--- src/rtl/adder_tree_ctrl.sv ---
// Sequencing controller for the 128-input pipelined adder tree: paces chunk vectors in,
// tracks them through the tree latency, accumulates per-row results into an output FIFO.
module adder_tree_ctrl #(
   parameter int DATA_WIDTH = 16,
   parameter int TREE_LAT   = 7,
   parameter int CNT_WIDTH  = 8,
   parameter int FIFO_DEPTH = 4
) (
   input  logic                  clk,
   input  logic                  rst,
   input  logic                  start,
   input  logic [CNT_WIDTH-1:0]  cfg_rows,
   input  logic [CNT_WIDTH-1:0]  cfg_chunks,
   output logic                  busy,
   output logic                  done,
   input  logic                  vec_valid,
   output logic                  vec_ready,
   input  logic [DATA_WIDTH-1:0] tree_sum,
   output logic [DATA_WIDTH-1:0] out_data,
   output logic                  out_valid,
   input  logic                  out_ready
);

   localparam int PW = $clog2(FIFO_DEPTH);
   localparam int CW = PW + 1;
   localparam logic [CW:0] DEPTH_L = (CW+1)'(FIFO_DEPTH);

   typedef enum logic [1:0] {IDLE, RUN, DRAIN} state_t;

   state_t                state;
   logic [CNT_WIDTH-1:0]  rows_cfg, chunks_cfg, row_cnt, chunk_cnt;
   logic [TREE_LAT-1:0]   tag_valid, tag_first, tag_last;
   logic [DATA_WIDTH-1:0] acc, sum;
   logic [DATA_WIDTH-1:0] mem [FIFO_DEPTH];
   logic [PW-1:0]         rd_ptr, wr_ptr;
   logic [CW-1:0]         fifo_count, rows_in_flight;
   logic [CW:0]           occupancy;
   logic                  at_first, is_last_chunk, is_last_row, credit;
   logic                  accept, out_tag, push, pop;

   // A row needs a FIFO slot reserved before its first chunk enters, since the tree never stalls.
   always_comb begin
      at_first      = (chunk_cnt == '0);
      is_last_chunk = (chunk_cnt == chunks_cfg - CNT_WIDTH'(1));
      is_last_row   = (row_cnt == rows_cfg - CNT_WIDTH'(1));
      occupancy     = {1'b0, fifo_count} + {1'b0, rows_in_flight};
      credit        = (occupancy < DEPTH_L);
      vec_ready     = (state == RUN) && (!at_first || credit);
      accept        = vec_valid && vec_ready;
      out_tag       = tag_valid[TREE_LAT-1];
      sum           = tag_first[TREE_LAT-1] ? tree_sum : acc + tree_sum;
      push          = out_tag && tag_last[TREE_LAT-1];
      out_valid     = (fifo_count != '0);
      pop           = out_valid && out_ready;
      out_data      = mem[rd_ptr];
   end

   always_ff @(posedge clk) begin
      if (rst) begin
         state      <= IDLE;
         busy       <= 1'b0;
         done       <= 1'b0;
         rows_cfg   <= '0;
         chunks_cfg <= '0;
         row_cnt    <= '0;
         chunk_cnt  <= '0;
      end else begin
         done <= 1'b0;
         case (state)
            IDLE: begin
               if (start) begin
                  if (cfg_rows == '0) begin
                     done <= 1'b1;
                  end else begin
                     rows_cfg   <= cfg_rows;
                     chunks_cfg <= (cfg_chunks == '0) ? CNT_WIDTH'(1) : cfg_chunks;
                     row_cnt    <= '0;
                     chunk_cnt  <= '0;
                     busy       <= 1'b1;
                     state      <= RUN;
                  end
               end
            end
            RUN: begin
               if (accept) begin
                  if (is_last_chunk) begin
                     chunk_cnt <= '0;
                     row_cnt   <= row_cnt + CNT_WIDTH'(1);
                     if (is_last_row) state <= DRAIN;
                  end else begin
                     chunk_cnt <= chunk_cnt + CNT_WIDTH'(1);
                  end
               end
            end
            DRAIN: begin
               if (tag_valid == '0 && fifo_count == '0) begin
                  state <= IDLE;
                  busy  <= 1'b0;
                  done  <= 1'b1;
               end
            end
            default: state <= IDLE;
         endcase
      end
   end

   always_ff @(posedge clk) begin
      if (rst) begin
         tag_valid <= '0;
         tag_first <= '0;
         tag_last  <= '0;
         acc       <= '0;
      end else begin
         tag_valid <= {tag_valid[TREE_LAT-2:0], accept};
         tag_first <= {tag_first[TREE_LAT-2:0], accept && at_first};
         tag_last  <= {tag_last[TREE_LAT-2:0], accept && is_last_chunk};
         if (out_tag) acc <= sum;
      end
   end

   always_ff @(posedge clk) begin
      if (rst) begin
         rd_ptr         <= '0;
         wr_ptr         <= '0;
         fifo_count     <= '0;
         rows_in_flight <= '0;
         for (int unsigned i = 0; i < FIFO_DEPTH; i++) mem[i] <= '0;
      end else begin
         if (push) begin
            mem[wr_ptr] <= sum;
            wr_ptr      <= wr_ptr + PW'(1);
         end
         if (pop) rd_ptr <= rd_ptr + PW'(1);
         case ({push, pop})
            2'b10:   fifo_count <= fifo_count + CW'(1);
            2'b01:   fifo_count <= fifo_count - CW'(1);
            default: fifo_count <= fifo_count;
         endcase
         case ({accept && at_first, push})
            2'b10:   rows_in_flight <= rows_in_flight + CW'(1);
            2'b01:   rows_in_flight <= rows_in_flight - CW'(1);
            default: rows_in_flight <= rows_in_flight;
         endcase
      end
   end

endmodule

--- config.mk ---
export PLATFORM = ihp-sg13g2
export DESIGN_NAME = adder_tree_ctrl
export DESIGN_NICKNAME = d
export VERILOG_FILES = /design/src/rtl/adder_tree_ctrl.sv
export SDC_FILE = /design/constraint.sdc
export NUM_CORES = 1
export LEC_CHECK = 0
export ABC_AREA = 1
export BUFFER_PORTS_ARGS = -buffer_cell sg13g2_buf_2
export CORE_ASPECT_RATIO = 0.6
export CORE_UTILIZATION = 60
export CTS_CLUSTER_SIZE = 5
export DETAILED_ROUTE_END_ITERATION = 8
export PLACE_DENSITY = 0.82
export SYNTH_ARGS = -nofsm -noshare
export SYNTH_HDL_FRONTEND = slang
export SYNTH_SLANG_ARGS = --single-unit
export TNS_END_PERCENT = 20
--- constraint.sdc ---
create_clock -name clk -period 2.15 [get_ports clk]
set_input_delay 0.215 -clock clk [delete_from_list [all_inputs] [get_ports clk]]
set_output_delay 0.215 -clock clk [all_outputs]
set_load 0.02 [all_outputs]
Word level (Yosys, flattened, before mapping)
Memories as Yosys holds them, arrays and structs flattened. A register that Yosys moved wholly into a read port is not among the register bits.
Cells that the tools add are included.
Widths: inputs -> output; s select.
{"block": "classes", "bitwise": 1, "n_addsub": 12, "n_lt_le_gt_ge": 1, "muxes": 37, "reduce_logical": 26, "n_eq_ne": 14}
{"operator": "$mux 8", "n": 7}
{"operator": "$mux 16", "n": 2}
{"operator": "$pmux 8 s2", "n": 2}
{"operator": "$logic_not 8->1", "n": 3}
{"operator": "$mux 2", "n": 9}
{"operator": "$add 16x16->16", "n": 1}
{"operator": "$add 8x1->8 const B", "n": 2}
{"operator": "$eq 8x8->1", "n": 2}
{"operator": "$reduce_or 16->1", "n": 1}
{"operator": "$sub 8x1->8 const B", "n": 2}
{"operator": "$mux 1", "n": 12}
{"operator": "$ne 2x2->1 const B", "n": 6}
{"operator": "$pmux 3 s2", "n": 2}
{"operator": "$reduce_and 4->1", "n": 2}
{"operator": "$reduce_bool 2->1", "n": 4}
{"operator": "$logic_and 1x1->1", "n": 7}
{"operator": "$logic_not 7->1", "n": 1}
{"operator": "$add 3x1->3 const B", "n": 2}
{"operator": "$eq 2x1->1 const B", "n": 3}
{"operator": "$eq 2x2->1 const B", "n": 3}
{"operator": "$pmux 2 s3", "n": 1}
{"operator": "$reduce_and 6->1", "n": 1}
{"operator": "$sub 3x1->3 const B", "n": 2}
{"operator": "$reduce_and 5->1", "n": 1}
{"operator": "11 further kinds", "n": 13}
{"block": "totals", "mem_count": 1, "output_inout_bits": 20, "input_bits": 37, "register_bits": 83, "wordCells": 107, "ramBits": 64}
{"memory": "mem", "depth": 4, "width": 16, "rd": 1, "rd_clocked_by_memory_dff": 1, "wr": 4, "line": "34", "text": "logic [DATA_WIDTH-1:0] mem [FIFO_DEPTH];"}

Depth between registers and ports, before layout
Gate-level depths: netlist (run 1).
{"block": "depth", "depth_word": 8, "mapped_depth": 24}

Least setup slack after synthesis (run 1)
OpenSTA, ideal clock, no wires.
{"block": "synth_path", "path_kind": "input to register", "startpoint": "in tree_sum[0]", "endpoint": "reg acc[15]", "stages": 23, "required_ns": 2.030, "t_arrival_ns": 1.696, "n_path_buf": 0, "setup_time_ns": 0.120, "slack_ns": 0.334, "cell_sequence": "nand2_2 o21ai_1 nand2_2 nand2_2 nand2_2 nand3_1 nand3_1 nand2_2 nand3_1 nand2_2 nand3_1 nand2_2 nand3_1 nand2_2 nand3_1 nand2_2 nand2_1 nand2_2 nand3_1 nand2_1 nand2_2 nor2_1 nor2_1"}
{"block": "synth_via", "elab_chain_cells": 2}
{"item": "start: declaration", "line": "18", "text": "input logic [DATA_WIDTH-1:0] tree_sum,"}
{"item": "$add 16x16->16", "line": "51", "text": "sum = tag_first[TREE_LAT-1] ? tree_sum : acc + tree_sum;"}
{"item": "$mux 16", "line": "51"}
{"item": "end signal: assignment", "line": "117", "text": "if (out_tag) acc <= sum;"}
{"item": "end: declaration", "line": "33", "text": "logic [DATA_WIDTH-1:0] acc, sum;"}
Every way passes these cells.
A chain may end at the register's enable or synchronous reset.

==> results of run 1 <==
[worst max-delay path by stage]
stage	from	to	slack [ns]	cells after the start
6_report	acc[0]	mem[3][13]	-0.06	19
5_1_grt	acc[0]	mem[1][14]	-0.20	22
4_1_cts	acc[0]	mem[3][13]	0.02	19
3_5_place_dp	tree_sum[0]	mem[3][13]	-0.09	20
3_3_place_gp	tree_sum[0]	mem[3][14]	0.08	23
2_1_floorplan	tree_sum[0]	acc[15]	0.33	23
[what timing repair did]
| action | in CTS | in global routing |
|---|---|---|
| endpoints found under the setup margin | 9 | 30 |
| setup buffers | 2 | 13 |
| pin swaps | 2 | 13 |
| resized for setup | 0 | 11 |
[report_power, final]
part | switching [W] | internal (W)
combinational | 0.000512 | 0.000255
clock | 0.000969 | 0.00222
sequential | 0.0000540 | 0.00389
[final cells by class]
type	count	area (um^2)
Clock buffer	49	1500
Clock inverter	11	59.9
Fill cell	952	4890
Inverter	118	650
Multi-Input combinational cell	639	5820
Sequential cell	149	7300
Tie cell	149	1080
Timing Repair Buffer	124	1010
[worst max-delay path, delay by kind of cell (launching register included)]
family | cells | cell delay [ns]
AND/OR/NAND/NOR | 16 | 1.41
AO/OA/AOI/OAI | 2 | 0.34
flip-flops | 1 | 0.21
multiplexers | 1 | 0.13
[kinds of logic (layout without fill, tap and decap cells)]
family                 Yosys count  after routing  share of synthesized area [%]
multiplexers                    12             12                           1.55
AO/OA/AOI/OAI                  211            211                           13.9
XOR/XNOR                        35             35                           3.62
other                            1            149                         0.0517
buffers and inverters          156            302                           6.66
AND/OR/NAND/NOR                381            381                           22.2
flip-flops                     149            149                           52.0
[sequential cells by signal, indices dropped and copies added, names as in the netlist, named ones only]
register	cells
mem	64
acc	16
chunk_cnt	8
chunks_cfg	8
row_cnt	8
rows_cfg	8
tag_first	7
tag_last	7
tag_valid	7
fifo_count	3
rows_in_flight	3
rd_ptr	2
state	2
wr_ptr	2
busy	1
done	1
[per-stage QoR]
step,cells,setup TNS [ns]
after CTS,1226,0
after global placement,1164,0
after global routing,1239,-3.73
after floorplan,1093,0
final,1239,-0.205
after detailed placement,1164,-0.734
[routing by layer]
metal | GRT usage (%) | up-vias | wire length (um)
Metal5 | 0 | - | 28
Metal2 | 22.9 | 3032 | 12900
Metal3 | 18.1 | 203 | 13200
Metal1 | - | 3594 | -
Metal4 | 0.0124 | 4 | 840
[layout by cell type (no fill, tap or decap), types with 3 or more instances in the layout]
| master | count |
|---|---|
| nand2_1 | 173 |
| tiehi | 149 |
| dfrbpq_1 | 146 |
| inv_1 | 125 |
| o21ai_1 | 103 |
| a21oi_1 | 87 |
| nor2_1 | 67 |
| buf_1 | 66 |
| buf_2 | 57 |
| buf_8 | 33 |
| nand3_1 | 27 |
| xnor2_1 | 27 |
| nor2b_1 | 22 |
| nand2_2 | 21 |
| a22oi_1 | 20 |
| nor3_1 | 20 |
| buf_16 | 16 |
| nand2b_1 | 14 |
| mux2_1 | 12 |
| xor2_1 | 8 |
| nor2_2 | 8 |
| or2_1 | 6 |
| nand4_1 | 5 |
| nor4_1 | 4 |
| and2_1 | 4 |
| and3_1 | 4 |
| inv_2 | 4 |
| dfrbpq_2 | 3 |
[synth_stat cells (all sizes together)]
master	count
xor2	8
and2	4
nor3	22
nor2b	22
nand2b	16
nand4	5
mux2	12
nand3	27
a22oi	20
tiehi	1
nor4	4
or2	6
a21oi	88
xnor2	27
dfrbpq	149
nand3b	2
o21ai	103
nand2	194
and3	4
nor2	75
inv	118
buf	38
==> results.py, run 1 <==
metrics = {
    "status": {
        "run_status": "finished, violations left",
        "violations": "fanout limit, setup timing",
    },
    "clocking": {
        "clkLatencyLatePin_ns": 0.37,
        "cts_tree": "done",
        "cts_max_level": 5,
        "clock_path_buffers": 3,
        "numCtsBuffers": 49,
        "numClockSinks": 149,
        "path_clk_slew_ns": 0.02,
        "hold_buffers": 0,
        "cts.root.buffer_cell": "buf_8",
    },
    "hold_path": {
        "min_from": "vec_valid",
        "hp-class": "in -> reg",
        "hold_depth": 3,
        "min_to": "tag_valid[0]",
    },
    "setup_path": {
        "crit-reg2reg-launch": "acc[0]",
        "critPathMaxStageDelay_ns": 0.21,
        "r2r_slack_ns": -0.06,
        "cp_data_arrival_time_ns": 2.45,
        "rr_worst_depth": 19,
        "crit-reg2reg-capture": "mem[3][13]",
        "path_cells": "nand2_2 -> o21ai_1 -> nand2_2 -> nand2_2 -> nand2_2 -> nand3_1 -> nand3_1 -> nand2_2 -> nand3_1 -> nand2_2 -> nand3_1 -> nand2_2 -> nand3_1 -> nand2_2 -> nand3_1 -> nor2b_1 -> o21ai_1 -> nor2_2 -> mux2_1",
        "critPathLaunchType": "flip-flop",
        "required_ns": 2.39,
        "endpoint_kind": "flip-flop",
        "criticalPathCategory": "reg -> reg",
        "cp_max_fo": 4,
        "crit_top_cell": "nand2_2",
        "crit_slowest_cell": "dfrbpq_2",
    },
    "place": {
        "dpl_cell_area_um2": 15700,
        "io_buffers": 56,
        "gp_congestion": 0.459,
        "dp_slack_ns": -0.0914,
        "dp_hpwl_um": 20200,
    },
    "layout": {
        "layout-drive-gt1-share_pct": 11.9,
        "nNetsFinal": 1267,
        "syn2layout_area_growth_pct": 24.3,
        "antenna_cells": 0,
        "utilization_pct": 78.1,
        "stdcell_area_um2": 17400,
    },
    "logic_synthesis": {
        "syn_inst": 945,
        "ys_warn_count": 1,
        "synth_top_cell_area_share_pct": 52.0,
        "yosysSeqAreaShare_pct": 52.0,
        "synth_area_leaders": "dfrbpq_1, nand2_1, o21ai_1",
        "syn_area_um2": 14000,
        "ys_ff_latch": 149,
        "yosysUniqueCellTypes": 29,
        "avgSynthCellArea_um2": 14.8,
        "yosysTopAreaCell": "dfrbpq_1",
    },
    "pwr": {
        "ir_worst_vdd_mv": 10.2,
        "pwr_density_cell_nw_per_um2": 453,
        "leakage_nw": 414,
        "finalPower_w": 0.00790,
    },
    "route": {
        "avgRoutedWirePerCell_um": 21.8,
        "drc": 0,
        "dr.pass1.iters": 5,
        "num_vias": 6833,
        "drt-total-wl_um": 27000,
        "drtIter0Drc": 342,
        "ant_nets": 0,
        "post_drt_via_cell_ratio": 5.51,
    },
    "die": {
        "num_rows": 30,
        "initial_core_util_pct": 62.8,
        "die_h_um": 153,
        "core-area_um2": 22300,
        "tapCellCount": 0,
        "die_w_um": 232,
        "dieArea_um2": 35700,
        "io_pins": 57,
    },
    "sta": {
        "slew_violations": 0,
        "setup_slack_ns": -0.0563,
        "worst_pin_slew_ns": 0.641,
        "fin_skew_ns": 0.00701,
        "fmax_mhz": 453,
        "relSlewSlack_pct": 74.4,
        "rsz0062_at_grt": "true",
        "hold_viol": 0,
        "drv_fanout": 1,
        "finalCriticalPeriod_ns": 2.21,
        "period_share_pct": 103,
        "hold_slack_ns": 0.0259,
        "setup_violations": 12,
    },
    "global_route": {
        "grt_overflow_total": 0,
        "grt_pass1_vias": 6961,
        "grt_pass1_wl_um": 43200,
        "grt.total_usage_pct": 10.1,
        "grt_max_degree": 17,
        "antenna_found_initial": 0,
    },
    "job": {
        "maxCapViolations": 0,
    },
}
Note: power is estimated with default switching activity, not from simulation.
==> run 2: changes to the inputs <==
--- a/config.mk
+++ b/config.mk
@@ -7,11 +7,13 @@
 export LEC_CHECK = 0
 export ABC_AREA = 1
 export BUFFER_PORTS_ARGS = -buffer_cell sg13g2_buf_2
+export CELL_PAD_IN_SITES_DETAIL_PLACEMENT = 0
+export CELL_PAD_IN_SITES_GLOBAL_PLACEMENT = 2
 export CORE_ASPECT_RATIO = 0.6
-export CORE_UTILIZATION = 60
+export CORE_UTILIZATION = 39
 export CTS_CLUSTER_SIZE = 5
 export DETAILED_ROUTE_END_ITERATION = 8
-export PLACE_DENSITY = 0.82
+export PLACE_DENSITY_LB_ADDON = 0.1
 export SYNTH_ARGS = -nofsm -noshare
 export SYNTH_HDL_FRONTEND = slang
 export SYNTH_SLANG_ARGS = --single-unit
==> results.py, run 2 (synthesized netlist as in run 1, its figures left out) <==
metrics = {
    "status": {
        "run_status": "finished, violations left",
        "violations": "fanout limit",
    },
    "place": {
        "placed_cells": 1181,
        "io_buffers": 56,
        "dp_hpwl_um": 21700,
        "gp_congestion": 0.448,
    },
    "layout": {
        "final_common_cell": "nand2_1",
        "mostFrequentLayoutCells": "nand2_1, tiehi, dfrbpq_1, inv_1, o21ai_1",
        "reg_top3": "mem (64), acc (16)",
        "layout-drive-gt1-share_pct": 12.3,
        "largest_reg_flops": 64,
        "nNetsFinal": 1285,
        "stdcell_count": 1257,
        "top_register": "mem",
        "antenna_cells": 0,
        "syn2layout_area_growth_pct": 25.3,
        "utilization_pct": 50.1,
    },
    "die": {
        "die_h_um": 182,
        "dieArea_um2": 50900,
        "initial_core_util_pct": 40.0,
        "tapCellCount": 0,
        "core-area_um2": 35100,
        "io_pins": 57,
        "die_w_um": 280,
        "num_rows": 38,
    },
    "pwr": {
        "p_switching_w": 0.00155,
        "switching_share_pct": 19.6,
        "finalPower_w": 0.00792,
        "p_clk_share_pct": 40.5,
        "seq_power_share_pct": 49.7,
        "leakage_nw": 1180,
        "pwr_density_cell_nw_per_um2": 451,
        "ir_worst_vdd_mv": 7.65,
        "p_int_w": 0.00637,
        "p_comb_share_pct": 9.8,
    },
    "global_route": {
        "antenna_found_initial": 0,
        "grt_max_degree": 17,
        "grt_pass1_wl_um": 43800,
        "grt_overflow_total": 0,
        "grt.total_usage_pct": 7.41,
        "grt_pass1_vias": 6875,
    },
    "setup_path": {
        "required_ns": 2.40,
        "cp_max_fo": 5,
        "rr_worst_depth": 24,
        "cp_data_arrival_time_ns": 2.30,
        "endpoint_kind": "flip-flop",
        "critPathLaunchType": "flip-flop",
        "criticalPathCategory": "reg -> reg",
    },
    "route": {
        "post_drt_via_cell_ratio": 5.09,
        "wl_metal3_um": 15000,
        "drt-total-wl_um": 27700,
        "wl_metal4_um": 165,
        "dr.pass1.iters": 4,
        "ant_nets": 0,
        "num_vias": 6398,
        "drc": 0,
        "wl_metal2_um": 12500,
        "drtIter0Drc": 250,
        "avgRoutedWirePerCell_um": 22.0,
    },
    "sta": {
        "setup_violations": 0,
        "worst_pin_slew_ns": 0.318,
        "period_share_pct": 95.3,
        "hold_viol": 0,
        "drv_fanout": 1,
        "fin_skew_ns": 0.00691,
        "slew_violations": 0,
        "fmax_mhz": 488,
        "rsz0062_at_grt": "true",
        "relSlewSlack_pct": 87.3,
        "finalSetupTns_ns": 0,
        "finalCriticalPeriod_ns": 2.05,
    },
    "clocking": {
        "cts.root.buffer_cell": "buf_8",
        "path_clk_slew_ns": 0.02,
        "numCtsBuffers": 49,
        "numClockSinks": 149,
        "cts_max_level": 5,
        "cts_tree": "done",
        "clock_path_buffers": 3,
        "clkLatencyLatePin_ns": 0.37,
    },
    "hold_path": {
        "hold_depth": 3,
        "hp-class": "in -> reg",
    },
    "job": {
        "maxCapViolations": 0,
    },
}
[run 2: worst max-delay path: stages, from the launching register on]
cell and delay (ns):
dfrbpq_2 0.20, nand2_2 0.05, o21ai_1 0.13, nand2_2 0.07, nand2_2 0.04, nand2_2 0.05
nand3_1 0.06, nand3_1 0.08, buf_4 0.10, nand2_2 0.03, nand3_1 0.12, nand2_2 0.06
nand3_1 0.11, nand2_2 0.06, nand3_1 0.10, nand2_2 0.06, nand3_1 0.12, nand2_2 0.06
nand2_2 0.05, nand2_2 0.03, nand3_1 0.08, nand2_1 0.06, nand2_2 0.11, nand3_1 0.07
nand2_1 0.05
[run 2: layer usage]
layer,GRT usage [%],part of all wire (%),vias to the layer above
Metal2,14.7,45,2716
Metal4,0,0.60,4
Metal5,0,0.076,-
Metal1,-,-,3640
Metal3,14.8,54,38
[run 2: final timing paths]
kind,from,to,slack (ns)
worst max register to register,acc[0],mem[3][15],0.10
worst max-delay path,acc[0],mem[3][15],0.10
worst min-delay path,cfg_rows[0],rows_cfg[0],0.04
worst min register to register,tag_first[2],tag_first[3],0.25
[run 2: power by group through the flow]
| stage | registers (W) | logic [W] | clock network [W] |
|---|---|---|---|
| 3_3_place_gp | 0.00397 | 0.000786 | 0 |
| 5_1_grt | 0.00394 | 0.000888 | 0.00339 |
| 2_1_floorplan | 0.00395 | 0.000514 | 0 |
| 4_1_cts | 0.00394 | 0.000785 | 0.00325 |
| 6_report | 0.00394 | 0.000777 | 0.00321 |
| 3_5_place_dp | 0.00397 | 0.000782 | 0 |
[run 2: final cells by class]
class | count | area, um^2
clock inverter | 11 | 59.9
inverter | 118 | 651
multi-input combinational | 639 | 5820
sequential | 149 | 7310
fill | 2094 | 17500
clock buffer | 49 | 1500
timing repair buffer | 142 | 1150
tie | 149 | 1080
[run 2: what timing repair did]
item                       4_1_cts  5_1_grt
setup endpoints to repair        0       28
resized for setup                0       14
setup buffers                    0       16
hold buffers                     0        0
[run 2: stage by stage]
| stage | area (um^2) | hold slack [ns] | setup WS (ns) |
|---|---|---|---|
| after global placement | 15800 | 0.247 | 0.0102 |
| final | 17600 | 0.0358 | 0.101 |
| after detailed placement | 15800 | 0.249 | -0.0494 |
| after global routing | 17600 | 0.00367 | -0.110 |
| after CTS | 17400 | 0.0154 | 0.0231 |
| after floorplan | 15100 | 0.246 | 0.334 |
